==> src/rtl/counter_mod_trig_pkg.sv <==
// Shared types and constants for counter_mod_trig and its trigger generator.
// Down-counting is enabled by defining COUNTER_MOD_TRIG_DOWN_EN.
package counter_pkg;

    typedef enum logic {
        IDLE = 1'b0,
        RUN  = 1'b1
    } cnt_state_t;

    localparam logic CNT_UP   = 1'b0;
    localparam logic CNT_DOWN = 1'b1;

endpackage

==> src/rtl/counter_mod_trig_if.sv <==
// Control and status bundle for counter_mod_trig; master drives controls, slave is the counter.
// Down-counting (dir) is honoured only when COUNTER_MOD_TRIG_DOWN_EN is defined.
interface counter_mod_trig_if #(
    parameter int WIDTH = 8
);
    logic             n_en;
    logic             start;
    logic             oneshot;
    logic             load;
    logic [WIDTH-1:0] load_val;
    logic [WIDTH-1:0] modulus;
    logic             dir;
    logic [WIDTH-1:0] count;
    logic [WIDTH-1:0] trig_out;
    logic             tc;
    logic             busy;

    modport master (
        output n_en, start, oneshot, load, load_val, modulus, dir,
        input  count, trig_out, tc, busy
    );

    modport slave (
        input  n_en, start, oneshot, load, load_val, modulus, dir,
        output count, trig_out, tc, busy
    );
endinterface

==> src/rtl/counter_trig_gen.sv <==
// Per-bit carry (up) / borrow (down) triggers from the pre-step count, gated by advance.
// Borrow chain exists only when COUNTER_MOD_TRIG_DOWN_EN is defined.
module counter_trig_gen #(
    parameter int WIDTH = 8
) (
    input  logic [WIDTH-1:0] count,
    input  logic             advance,
    input  logic             down,
    output logic [WIDTH-1:0] trig
);
    logic [WIDTH-1:0] ones_pre;
`ifdef COUNTER_MOD_TRIG_DOWN_EN
    logic [WIDTH-1:0] zeros_pre;
`else
    logic unused_down;
    assign unused_down = down;
`endif

    generate
        for (genvar gi = 0; gi < WIDTH; gi++) begin : g_bit
            if (gi == 0) begin : g_lsb
                assign ones_pre[gi] = count[gi];
`ifdef COUNTER_MOD_TRIG_DOWN_EN
                assign zeros_pre[gi] = ~count[gi];
`endif
            end else begin : g_chain
                assign ones_pre[gi] = ones_pre[gi-1] & count[gi];
`ifdef COUNTER_MOD_TRIG_DOWN_EN
                assign zeros_pre[gi] = zeros_pre[gi-1] & ~count[gi];
`endif
            end
`ifdef COUNTER_MOD_TRIG_DOWN_EN
            assign trig[gi] = advance & (down ? zeros_pre[gi] : ones_pre[gi]);
`else
            assign trig[gi] = advance & ones_pre[gi];
`endif
        end
    endgenerate
endmodule

==> src/rtl/counter_mod_trig.sv <==
// Modulus counter with load, one-shot/free-run FSM, terminal-count pulse and per-bit triggers.
// Define COUNTER_MOD_TRIG_DOWN_EN to let dir select down-counting.
module counter_mod_trig
    import counter_pkg::*;
#(
    parameter int WIDTH = 8
) (
    input  logic               clk,
    input  logic               rst,
    counter_mod_trig_if.slave  bus
);
    cnt_state_t       state_q, state_d;
    logic [WIDTH-1:0] count_q, count_d;
    logic [WIDTH-1:0] trig_out_q, trig_out_d;
    logic             tc_q, tc_d;
    logic             advance;
    logic             down_step;
    logic             terminal;

`ifdef COUNTER_MOD_TRIG_DOWN_EN
    assign down_step = (bus.dir == CNT_DOWN);
`else
    logic unused_dir;
    assign unused_dir = bus.dir;
    assign down_step  = 1'b0;
`endif

    // load and start both pre-empt a step, which also silences triggers and tc
    assign advance = (state_q == RUN) && !bus.n_en && !bus.load && !bus.start;

    counter_trig_gen #(.WIDTH(WIDTH)) u_trig_gen (
        .count   (count_q),
        .advance (advance),
        .down    (down_step),
        .trig    (trig_out_d)
    );

    always_comb begin
        state_d  = state_q;
        count_d  = count_q;
        terminal = 1'b0;
        if (bus.load) begin
            count_d = bus.load_val;
        end else if (bus.start) begin
            count_d = '0;
            state_d = RUN;
        end else if (advance) begin
            if (down_step) begin
`ifdef COUNTER_MOD_TRIG_DOWN_EN
                if (count_q == '0) begin
                    count_d  = bus.modulus;
                    terminal = 1'b1;
                end else begin
                    count_d = count_q - WIDTH'(1);
                end
`endif
            end else if (count_q == bus.modulus) begin
                count_d  = '0;
                terminal = 1'b1;
            end else begin
                // Wrap past all-ones is plain binary overflow, not a terminal step
                count_d = count_q + WIDTH'(1);
            end
            if (terminal && bus.oneshot) begin
                state_d = IDLE;
            end
        end
        tc_d = terminal;
    end

    always_ff @(posedge clk or posedge rst) begin
        if (rst) begin
            state_q    <= IDLE;
            count_q    <= '0;
            trig_out_q <= '0;
            tc_q       <= 1'b0;
        end else begin
            state_q    <= state_d;
            count_q    <= count_d;
            trig_out_q <= trig_out_d;
            tc_q       <= tc_d;
        end
    end

    assign bus.count    = count_q;
    assign bus.trig_out = trig_out_q;
    assign bus.tc       = tc_q;
    assign bus.busy     = (state_q == RUN);
endmodule

==> src/flat_wrapper.sv <==
// flat-port wrapper written by rule: the top's interface ports become plain ports
module counter_mod_trig_flat import counter_pkg::*;
#(
    parameter int WIDTH = 8
)
  (clk, rst, bus_n_en, bus_start, bus_oneshot, bus_load, bus_load_val, bus_modulus, bus_dir, bus_count, bus_trig_out, bus_tc, bus_busy);
  counter_mod_trig_if #(.WIDTH(WIDTH)) bus_i ();
  input  logic clk;
  input  logic rst;
  input wire logic [$bits(bus_i.n_en)-1:0] bus_n_en;
  input wire logic [$bits(bus_i.start)-1:0] bus_start;
  input wire logic [$bits(bus_i.oneshot)-1:0] bus_oneshot;
  input wire logic [$bits(bus_i.load)-1:0] bus_load;
  input wire logic [$bits(bus_i.load_val)-1:0] bus_load_val;
  input wire logic [$bits(bus_i.modulus)-1:0] bus_modulus;
  input wire logic [$bits(bus_i.dir)-1:0] bus_dir;
  output wire logic [$bits(bus_i.count)-1:0] bus_count;
  output wire logic [$bits(bus_i.trig_out)-1:0] bus_trig_out;
  output wire logic [$bits(bus_i.tc)-1:0] bus_tc;
  output wire logic [$bits(bus_i.busy)-1:0] bus_busy;
  assign bus_i.n_en = bus_n_en;
  assign bus_i.start = bus_start;
  assign bus_i.oneshot = bus_oneshot;
  assign bus_i.load = bus_load;
  assign bus_i.load_val = bus_load_val;
  assign bus_i.modulus = bus_modulus;
  assign bus_i.dir = bus_dir;
  assign bus_count = bus_i.count;
  assign bus_trig_out = bus_i.trig_out;
  assign bus_tc = bus_i.tc;
  assign bus_busy = bus_i.busy;
  counter_mod_trig #(.WIDTH(WIDTH)) u_core (.clk(clk), .rst(rst), .bus(bus_i));
endmodule
==> config.mk <==
export PLATFORM = ihp-sg13g2
export DESIGN_NAME = counter_mod_trig_flat
export DESIGN_NICKNAME = d
export VERILOG_FILES = /design/src/rtl/counter_mod_trig_pkg.sv /design/src/rtl/counter_mod_trig_if.sv /design/src/rtl/counter_trig_gen.sv /design/src/rtl/counter_mod_trig.sv /design/src/flat_wrapper.sv
export SDC_FILE = /design/constraint.sdc
export NUM_CORES = 1
export LEC_CHECK = 0
export BUFFER_PORTS_ARGS = -buffer_cell sg13g2_buf_2
export CORE_AREA = 30 30 93 96
export DETAILED_ROUTE_END_ITERATION = 8
export DIE_AREA = 0 0 123 126
export GPL_ROUTABILITY_DRIVEN = 0
export GPL_TIMING_DRIVEN = 0
export PLACE_DENSITY_LB_ADDON = 0.08
export SLEW_MARGIN = 30
export SYNTH_ARGS = -nofsm -noshare
export SYNTH_HDL_FRONTEND = slang
export SYNTH_SLANG_ARGS = --single-unit
==> constraint.sdc <==
create_clock -name clk -period 1.87 [get_ports clk]
set_clock_uncertainty 0.15 [all_clocks]
set_input_delay 0.187 -clock clk [delete_from_list [all_inputs] [get_ports clk]]
set_output_delay 0.187 -clock clk [all_outputs]
set_load 0.005 [all_outputs]
**Word level (Yosys, flattened, before mapping)**

Index checks and enable logic that the tools add are counted.

- Logic and storage cells: 47
- Input port bits: 23
- Output and inout port bits: 18
- Flip-flop bits (word level): 18

- Equal/unequal tests: 1
- Mux-type cells: 14
- Bitwise logic cells: 16
- Reductions and logical operators: 11
- Add/sub/neg operators: 1

Operator list:

| kind | number |
|---|---|
| $mux W8 | 4 |
| $and A1 B1 Y1 | 15 |
| $mux W1 | 10 |
| $add A8 B1 Y8 const B | 1 |
| $eq A8 B8 Y1 | 1 |
| $logic_and A1 B1 Y1 | 4 |
| $reduce_bool A2 Y1 | 2 |
| $logic_not A1 Y1 | 3 |
| $reduce_and A3 Y1 | 1 |
| $reduce_bool A3 Y1 | 1 |
| $not A1 Y1 | 1 |

**Logic depth before layout (Yosys ltp)**

Gate-level depths: netlist (run 1).

- Depth in word-level cells: 11
- Gate-level depth with buffers: 6
- Depth with buffers taken out: 5

**Hierarchy**

Synthesis (run 1) repeated with hierarchy kept, for this count alone.

- Cell total of the unflattened synthesis: 111
- Area total of the unflattened synthesis: 1783.4 µm²

Modules (own cells, without submodules):

| module | seq. area each (µm²) | instances | cells each | area an instance (µm²) |
|---|---|---|---|---|
| counter_mod_trig | 881.8 | 1 | 97 | 1674.6 |
| counter_trig_gen | 0.0 | 1 | 14 | 108.9 |

**Worst setup path after synthesis (run 1)**

No wires, ideal clock.

- Path kind: reg-to-reg
- From: reg u_core.count_q[1] (netlist: u_core.bus.count[1])
- To: reg u_core.state_q (netlist: u_core.bus.busy)
- Arrival: 852 ps
- Data required time: 1599 ps
- Stages on the path, launching flop included: 7
- Path slack: 747 ps
- Setup time: 121 ps
- Buffers on the path: 1
- Period minus slack after synthesis: 1123 ps
- Path through: dfrbpq_1 xor2_1 nor4_2 nand2_2 buf_4 o21ai_1 nand2b_1

- Cells in the longest elaborated chain, start to end: 8

RTL lines:

| what | RTL line | source |
|---|---|---|
| from (decl) | counter_mod_trig.sv:13 | `logic [WIDTH-1:0] count_q, count_d;` |
| from (signal assigned) | counter_mod_trig.sv:79 | `count_q <= count_d;` |
| $eq A8 B8 Y1 | counter_mod_trig.sv:57 | `end else if (count_q == bus.modulus) begin` |
| $mux W1 | counter_mod_trig.sv:57 |  |
| $mux W1 | counter_mod_trig.sv:47 | `end else if (advance) begin` |
| $mux W1 | counter_mod_trig.sv:44 | `end else if (bus.start) begin` |
| $mux W1 | counter_mod_trig.sv:42 | `if (bus.load) begin` |
| $logic_and A1 B1 Y1 | counter_mod_trig.sv:64 | `if (terminal && bus.oneshot) begin` |
| $reduce_bool A2 Y1 (no source line) | n/a |  |
| $reduce_and A3 Y1 (no source line) | n/a |  |
| to (signal assigned) | counter_mod_trig.sv:78 | `state_q <= state_d;` |
| to (decl) | counter_mod_trig.sv:12 | `cnt_state_t state_q, state_d;` |

No other way between the ends. The select of a mux whose other input is x is not followed.
A chain may end at the register's enable or synchronous reset.

**Worst setup path after layout (run 1)**

- From: reg u_core.count_q[1] (netlist: u_core.bus.count[1])
- To: reg u_core.count_q[2] (netlist: u_core.bus.count[2])

- Cells in the longest elaborated chain, start to end: 5
- Elaborated cells between the ends (all ways): 6
- Classes of those cells: add/sub (1); eq/ne (1); mux (4)

RTL lines:

| what | RTL line |
|---|---|
| $add A8 B1 Y8 / $eq A8 B8 Y1 (equally long branches) | counter_mod_trig.sv:62, counter_mod_trig.sv:57 |
| $mux W8 (*) | counter_mod_trig.sv:57 |
| $mux W8 (*) | counter_mod_trig.sv:47 |
| $mux W8 (*) | counter_mod_trig.sv:44 |
| $mux W8 (*) | counter_mod_trig.sv:42 |

Every way passes the cells marked *; elsewhere a longest branch is shown, timed or not. The select of a mux whose other input is x is not followed.

==> impl_metrics.ini, run 1 <==
[status]
status = finished clean

[floorplan]
ios = 41
rows = 17
fp.dieW_um = 123
fp.dieH_um = 126
tapCellCount = 0
dieArea_um2 = 15500
start_util_pct = 43.1
core_um2 = 4010

[synthesis]
post_synth.cell_area_avg_um2 = 16.5
ys_seq_elements = 18
syn_area_um2 = 1730
seq_area_frac_synth_pct = 51.0
synth_ff_type = dfrbpq_1
yosys.area.top_type = dfrbpq_1
yosysMostFrequentCell = dfrbpq_1
synth_fp_nets = 128
synth_top_area_share_pct = 51.0
synth_area_leaders = dfrbpq_1 51%, xor2_1 6.7%, nand2_1 5.0%
synthTopCellsByCount = 18 x dfrbpq_1, 12 x nand2_1, 12 x nor2_1, 8 x xor2_1, 7 x nand3_1
synth.distinct_cells = 25
netlist_instances = 105
ys.warnings.count = 1

[layout]
fin_area_um2 = 2180
stdcell_count = 157
nets = 180
area_delta_synth_final_pct = 26.2
n_antenna_cell = 0
drive_above_1_share_pct = 31.8
fin_util_pct = 54.4

[global_route]
gr-usage-metal4_pct = 0
top_usage_layer = Metal2
gr-usage-metal2_pct = 9.74
grt_util_metal3_pct = 6.82
globalRouteOverflowTotal = 0
antenna_found_initial = 0
grt_max_degree = 9
track_usage_pct = 4.05
grt_pass1_wl_um = 6700
grt_pass1_vias = 1022

[clock_tree]
clk_latency_ns = 0.19
root_buffer = buf_2
cts-resized-gates = 0
cts_max_level = 2
clk_path_buf_depth = 2
clock_sinks = 18
cts_setup_buffers = 0
holdBufCountCts = 0
cts_tree = done
cts_inserted_buffers = 5
clk_pin_slew_ns = 0.05

[critical_path]
start_kind = register
cp-end-kind = register
endpoint = u_core.bus.count[2]
r2r_cells = 8
rrSetupSlack_ns = 0.35
critPathKind = register to register
crit_fanout = 8
required_ns = 1.79
reg2reg_to = u_core.bus.count[2]
r2r-start = u_core.bus.count[1]
crit_start = u_core.bus.count[1]
arrival_ns = 1.44

[power_and_ir_drop]
switching_share_pct = 19.2
power_switching_mw = 0.151
intPower_mw = 0.634
power.density_nw_per_um2 = 360
power.total_mw = 0.785
clock_power_share_pct = 18.0
power_frac_seq_pct = 70.1
leakage_nw = 120
comb_power_share_pct = 11.9
ir_worst_vdd_mv = 1.38

[placed_design]
dpl_cell_area_um2 = 2130
dp.cells = 150
port_buffers = 39
hpwl_um = 3670

[drt]
ant_nets = 0
drc = 0
routed_wl_um = 4560
vias = 960
wire_per_inst_um = 29.1
dr.pass1.iters = 4
viasPerCell = 6.11
initialDrtViolationCount = 69

[sta]
slew_violations = 0
worst_pin_slew_ns = 0.377
fmaxAchievable_mhz = 660
slew-limit-headroom_pct = 85.0
finalSetupViolations = 0
rsz0062_at_grt = no
post-route-min-period_ns = 1.52
final.setup.tns_ns = 0
fin_crit_sh_pct = 81.0
drv_fanout = 0
hold_viol = 0

[run]
drv_cap = 0

[hold_path]
hp-start = bus_load_val[0]
hold_path.class = input pin to register
state kept, by name (all words and copies together) (netlist names):
name,count
u_core.bus.count,8
u_core.bus.tc,1
u_core.bus.trig_out,8
u_core.bus.busy,1
how the worst min path moves through the flow:
| stage | endpoint | slack [ns] | depth (start not counted) |
|---|---|---|---|
| final | u_core.bus.count[0] | 0.03 | 3 |
| after global routing | u_core.bus.count[0] | 0.03 | 3 |
| after CTS | u_core.bus.count[0] | 0.02 | 3 |
| after detailed placement | u_core.bus.trig_out[7] | 0.17 | 1 |
| after global placement | u_core.bus.busy | 0.16 | 2 |
| after floorplan | u_core.bus.count[0] | 0.15 | 2 |
layer usage:
metal / wire length, µm / vias to the layer above / part of all wire (%)
Metal4: 62 / 0 / 1.4
Metal1: - / 488 / -
Metal2: 2360 / 455 / 52
Metal5: 0 / - / 0
Metal3: 2140 / 17 / 47
metrics by stage:
stage	worst slack [ns]	hold WS [ns]
floorplan	0.747	0.153
global placement	0.637	0.159
detailed placement	0.397	0.167
CTS	0.386	0.0207
global route	0.285	0.0298
finish	0.355	0.0290
critical path, cell delays in order, from the launching register on:
cell and delay, ns:
dfrbpq_1 0.19, buf_1 0.18, xor2_1 0.13, nor4_2 0.23
nand2_2 0.09, buf_4 0.10, buf_1 0.16, nand4_1 0.09
nand3_1 0.07
cells in the final DEF (no fill, tap or decap):
cell       n
and3_1     1
nor4_2     2
nand2b_1   3
nand4_1    4
nor2_2     1
o21ai_1    5
and4_1     1
buf_2     45
a21oi_1    5
inv_1      6
nand2_2    1
nor2b_1    3
nand2_1   12
and2_1     2
nor3_1     3
nand3_1    7
nor4_1     1
buf_4      1
or2_1      1
a221oi_1   2
a22oi_1    6
dfrbpq_1  18
xor2_1     8
buf_1      7
nor2_1    12
cell type report:
type / count / area (µm²)
clock buffers: 5 / 45.4
plain buffers: 3 / 30.8
repair buffers: 45 / 397
flip-flops and latches: 18 / 882
fillers: 248 / 1830
inverters: 4 / 21.8
multi-input cells: 80 / 795
clock inverters: 2 / 10.9
power groups by stage:
| stage | Combinational [mW] | Sequential (mW) | Clock [mW] |
|---|---|---|---|
| global route | 0.104 | 0.551 | 0.159 |
| CTS | 0.0944 | 0.550 | 0.146 |
| floorplan | 0.0459 | 0.557 | 0 |
| global placement | 0.0850 | 0.561 | 0 |
| finish | 0.0932 | 0.551 | 0.141 |
| detailed placement | 0.0945 | 0.558 | 0 |
logic make-up after synthesis:
group | Yosys count | synth area share [%]
AND/OR/NAND/NOR | 54 | 28.5
AO/OA/AOI/OAI | 18 | 10.7
flip-flops | 18 | 51.0
XOR/XNOR | 8 | 6.72
buffers and inverters | 7 | 3.04
No activity file was read; power rests on OpenSTA's default activity.
==> inputs of run 2 (changes only) <==
ABC_AREA = 1   (was not set)
CORE_AREA = not set   (was 30 30 93 96)
CORE_MARGIN = 30   (was not set)
CORE_UTILIZATION = 44   (was not set)
DIE_AREA = not set   (was 0 0 123 126)
clock period = 1.29 ns   (was 1.87 ns; I/O delays follow)
==> impl_metrics.ini, run 2 <==
[drt]
dr.pass1.iters = 4
routed_wl_um = 4310
wl_metal3_um = 1760
ant_nets = 0
initialDrtViolationCount = 48
viasPerCell = 4.97
metal2_length_um = 2470
vias = 884
wl_metal4_um = 84
drc = 0
wire_per_inst_um = 24.2

[clock_tree]
clk_latency_ns = 0.19
cts_tree = done
cts_inserted_buffers = 5
clk_pin_slew_ns = 0.06
clock_sinks = 18
cts_max_level = 2
clk_path_buf_depth = 2
root_buffer = buf_2

[synthesis]
synth_area_leaders = dfrbpq_1 52%, a21oi_1 9.0%, nand2_1 8.5%
synth_fp_nets = 136
synth_comb_area_leader = simple AND/OR/NAND/NOR gates
seq_area_frac_synth_pct = 51.6
ys.warnings.count = 1
synth_top_area_share_pct = 51.6
synthMuxAreaShare_pct = 0
yosys.area.top_type = dfrbpq_1
synthXorXnorAreaFrac_pct = 8.50
synth_ff_type = dfrbpq_1
synth-compound-area-share_pct = 10.1
post_synth.cell_area_avg_um2 = 15.1
synthSimpleGateAreaFrac_pct = 26.5
ys_seq_elements = 18
synth.distinct_cells = 18
syn_area_um2 = 1710
synthTopCellsByCount = 20 x nand2_1, 20 x nor2_1, 18 x dfrbpq_1, 17 x a21oi_1
netlist_instances = 113

[critical_path]
r2r-start = u_core.bus.count[0]
required_ns = 1.21
arrival_ns = 1.16
rrSetupSlack_ns = 0.06
crit_chain = nand3_1 > buf_1 > nor3_2 > nand4_1 > buf_1 > nor2_1
critPathMostFrequentCell = buf_1
cp_num_buf_inv = 2
critPathTopFamily = simple AND/OR/NAND/NOR gates
crit_fanout = 7
start_kind = register
crit_slowest_cell = dfrbpq_2
critPathKind = register to register
endpoint = u_core.bus.trig_out[7]
critPathMaxStageDelay_ns = 0.24
r2r_cells = 6
reg2reg_to = u_core.bus.trig_out[7]
path_depth = 6
cp-end-kind = register
crit_start = u_core.bus.count[0]

[layout]
fin_area_um2 = 2300
final_cell_mix = 44 x buf_2, 20 x nand2_1, 20 x nor2_1
area_delta_synth_final_pct = 34.6
mostFrequentLayoutCell = buf_2
nets = 201
regArea_um2 = 887
multiInputGateArea_um2 = 769
stdcell_count = 178
drive_above_1_share_pct = 28.7
n_antenna_cell = 0
fillCellCount = 224

[floorplan]
dieArea_um2 = 15000
start_util_pct = 45.6
ios = 41
fp.dieW_um = 122
fp.dieH_um = 122
rows = 16
core_um2 = 3740
tapCellCount = 0

[global_route]
grt_pass1_wl_um = 6180
track_usage_pct = 4.07
grt_max_degree = 9
grt_pass1_vias = 914
globalRouteOverflowTotal = 0
antenna_found_initial = 0

[status]
status = finished clean

[sta]
drv_fanout = 0
finalSetupViolations = 0
slew_violations = 0
fmaxAchievable_mhz = 812
slew-limit-headroom_pct = 87.3
hold_viol = 0
worst_pin_slew_ns = 0.320
fin_crit_sh_pct = 95.5
post-route-min-period_ns = 1.23

[placed_design]
dpl_cell_area_um2 = 2100
hpwl_um = 3410
dp.cells = 157
port_buffers = 39

[power_and_ir_drop]
ir_worst_vdd_mv = 2.60
power.density_nw_per_um2 = 521
power.total_mw = 1.20
leakage_nw = 98.9

[hold_path]
hp-start = bus_load_val[0]
hold_path.class = input pin to register

[run]
drv_cap = 0
[run 2: changes by cell type in the layout (fill, tap and decap cells not counted), sizes merged, moves of 5 or more]
| cell | previous run | this run |
|---|---|---|
| a21oi | 5 | 17 |
| nor2 | 13 | 22 |
| xnor2 | 0 | 9 |
| buf | 53 | 60 |
| nand2 | 13 | 20 |
| xor2 | 8 | 1 |
| a22oi | 6 | 0 |
| inv | 6 | 11 |
[run 2: worst min-delay path: cells and delay by family]
| family | cells | cell delay [ns] |
|---|---|---|
| AO/OA/AOI/OAI | 2 | 0.14 |
| buffers and inverters | 1 | 0.06 |
[run 2: area by class of cell]
cell class	count	share of cell area [%]
Clock buffer	5	1.97
Buffer	1	0.316
Clock inverter	2	0.474
Inverter	9	2.21
Timing Repair Buffer	58	23.0
Multi-Input combinational cell	85	33.5
Sequential cell	18	38.6
[run 2: power breakdown]
part	switching (mW)	internal [mW]
registers	0.0299	0.786
logic	0.0831	0.0911
clock network	0.125	0.0817
[run 2: what timing repair did]
item,CTS,global route
hold buffers,4,0
pin swaps,1,1
hold endpoints to repair,4,0
setup buffers,5,5
resized for setup,0,4
setup endpoints to repair,4,9
[run 2: logic make-up after synthesis]
family / after synthesis
compound gates: 19
simple gates: 56
xor+xnor: 10
buf+inv: 10
flops: 18
[run 2: worst min path at each step]
stage | to | slack (ns) | depth (start not counted)
after floorplan | u_core.bus.busy | 0.09 | 2
after global placement | u_core.bus.busy | 0.15 | 2
after detailed placement | u_core.bus.busy | 0.15 | 2
after CTS | u_core.bus.count[0] | 0.0005 | 3
after global routing | u_core.bus.count[0] | 0.01 | 3
final | u_core.bus.count[0] | 0.009 | 3
[run 2: stage by stage]
step	setup slack (ns)	util, %	setup TNS (ns)	hold WS [ns]
2_1_floorplan	0.107	-	0	0.0896
3_3_place_gp	-0.104	55.0	-0.200	0.146
3_5_place_dp	-0.131	56.0	-0.262	0.155
4_1_cts	0.00748	60.2	0	0.000484
5_1_grt	-0.0181	61.4	-0.0335	0.0145
6_report	0.0586	61.4	0	0.00874
[run 2: layer usage]
layer   vias up  part of all wire [%]  track usage, %
Metal1      507                     -               -
Metal2      367                    57            10.5
Metal3       10                    41            6.26
Metal4        0                   1.9               0
Metal5        -                     0               0
==> inputs of run 3 (changes only) <==
CTS_CLUSTER_SIZE = 4   (was not set)
GPL_ROUTABILITY_DRIVEN = not set   (was 0)
REMOVE_ABC_BUFFERS = 1   (was not set)
==> impl_metrics.ini, run 3 (synthesis results as in run 2) <==
[critical_path]
r2r_cells = 8
r2r-start = u_core.bus.count[2]
reg2reg_to = u_core.bus.count[6]
critPathMaxStageDelay_ns = 0.19
critPathKind = input pin to register
critPathTopFamily = buffers and inverters
rrSetupSlack_ns = 0.08
crit_fanout = 8
crit_chain = buf_2 > buf_1 > nor2_1 > inv_1 > nor2_2 > buf_1 > inv_2 > nand2_1 > a21oi_1 > nor2_1
arrival_ns = 1.15
crit_slowest_cell = buf_1
start_kind = input pin
required_ns = 1.21
cp-end-kind = register
cp_num_buf_inv = 5

[drt]
wire_per_inst_um = 24.6
viasPerCell = 5.27
ant_nets = 0
dr.pass1.iters = 4
vias = 907
wl_metal4_um = 99
wl_metal3_um = 1860
initialDrtViolationCount = 64
drc = 0
routed_wl_um = 4230
metal2_length_um = 2270

[power_and_ir_drop]
comb_power_share_pct = 14.0
clock_power_share_pct = 18.0
power.density_nw_per_um2 = 527
switching_share_pct = 20.5
leakage_nw = 104
power_switching_mw = 0.246
intPower_mw = 0.954
ir_worst_vdd_mv = 2.90
power_frac_seq_pct = 67.9

[sta]
fin_crit_sh_pct = 95.1
worst_pin_slew_ns = 0.242
fmaxAchievable_mhz = 815
post-route-min-period_ns = 1.23
slew_violations = 0
hold_viol = 0
worst_slack_ns = 0.0633
rsz0062_at_grt = yes
finalSetupViolations = 0
drv_fanout = 0
slew-limit-headroom_pct = 90.4

[global_route]
track_usage_pct = 4.04
grt_pass1_vias = 881
globalRouteOverflowTotal = 0
grt_max_degree = 9
grt_pass1_wl_um = 6240
antenna_found_initial = 0

[layout]
fin_util_pct = 60.8
fillCellCount = 206
final_cell_mix = 44 x buf_2, 20 x nand2_1, 20 x nor2_1
n_antenna_cell = 0
mostFrequentLayoutCell = buf_2
multiInputGateArea_um2 = 775
nets = 195
drive_above_1_share_pct = 29.7
regArea_um2 = 885
area_delta_synth_final_pct = 33.4

[clock_tree]
clock_sinks = 18
clk_latency_ns = 0.20
cts_inserted_buffers = 5
cts_max_level = 2
clk_pin_slew_ns = 0.06
cts_tree = done
root_buffer = buf_2
clk_path_buf_depth = 2

[floorplan]
fp.dieW_um = 122
ios = 41
rows = 16
tapCellCount = 0
start_util_pct = 45.6
dieArea_um2 = 15000
fp.dieH_um = 122
core_um2 = 3740

[hold_path]
holdPathEnd = u_core.bus.count[0]
hold_path.class = input pin to register
hp-start = bus_load_val[0]
whs_path_depth = 3

[placed_design]
routabilityCongestion = 0.513
hpwl_um = 3300
pre_cts_slack_ns = -0.177
port_buffers = 39

[status]
status = finished clean

[run]
drv_cap = 0
[run 3: power groups by stage]
| stage | sequential (mW) | combinational, mW | clock (mW) |
|---|---|---|---|
| after floorplan | 0.820 | 0.0846 | 0 |
| after global placement | 0.825 | 0.151 | 0 |
| after detailed placement | 0.826 | 0.156 | 0 |
| after CTS | 0.814 | 0.164 | 0.218 |
| after global routing | 0.820 | 0.189 | 0.238 |
| final | 0.815 | 0.169 | 0.216 |
[run 3: worst min-delay path, delay by kind of cell]
kind,cells,cell delay (ns)
AOI/OAI and AO/OA,2,0.13
buffers and inverters,1,0.06
[run 3: area by class of cell]
| cell class | instances | share of cell area [%] |
|---|---|---|
| clock buffers | 5 | 1.99 |
| clock inverters | 2 | 0.478 |
| inverters | 9 | 2.23 |
| multi-input cells | 85 | 34.0 |
| flip-flops and latches | 18 | 38.9 |
| repair buffers | 53 | 22.4 |
[run 3: repair_timing]
action | CTS | global route
endpoints found under the setup margin | 3 | 7
setup buffers | 2 | 2
gates resized for setup | 0 | 4
endpoints found under the hold margin | 3 | 3
hold buffers | 3 | 3
pin swaps | 1 | 0
[run 3: worst max-delay path by stage]
stage,startpoint,to,slack (ns),cells after the start
finish,bus_load,u_core.bus.count[7],0.06,10
global route,u_core.bus.count[2],u_core.bus.count[6],-0.01,8
CTS,bus_load,u_core.bus.count[7],0.03,10
detailed placement,bus_load,u_core.bus.count[7],-0.18,10
global placement,u_core.bus.count[1],u_core.bus.count[6],-0.07,8
floorplan,u_core.bus.count[1],u_core.bus.count[6],0.11,8
[run 3: routing by layer]
layer,global-route usage [%],share of wire (%),vias to the layer above
Metal1,-,-,493
Metal2,10.7,54,394
Metal5,0,0,-
Metal3,6.03,44,20
Metal4,0,2.3,0
[run 3: per-stage QoR]
stage / total power, mW / instances / setup TNS [ns] / cell area (µm²) / hold WS (ns)
2_1_floorplan: 0.904 / 112 / 0 / 1700 / 0.0528
3_3_place_gp: 0.975 / 151 / -0.108 / 2050 / 0.143
3_5_place_dp: 0.982 / 155 / -1.06 / 2080 / 0.167
4_1_cts: 1.20 / 167 / 0 / 2200 / 0.00179
5_1_grt: 1.25 / 172 / -0.0125 / 2280 / 0.0111
6_report: 1.20 / 172 / 0 / 2280 / 0.00691
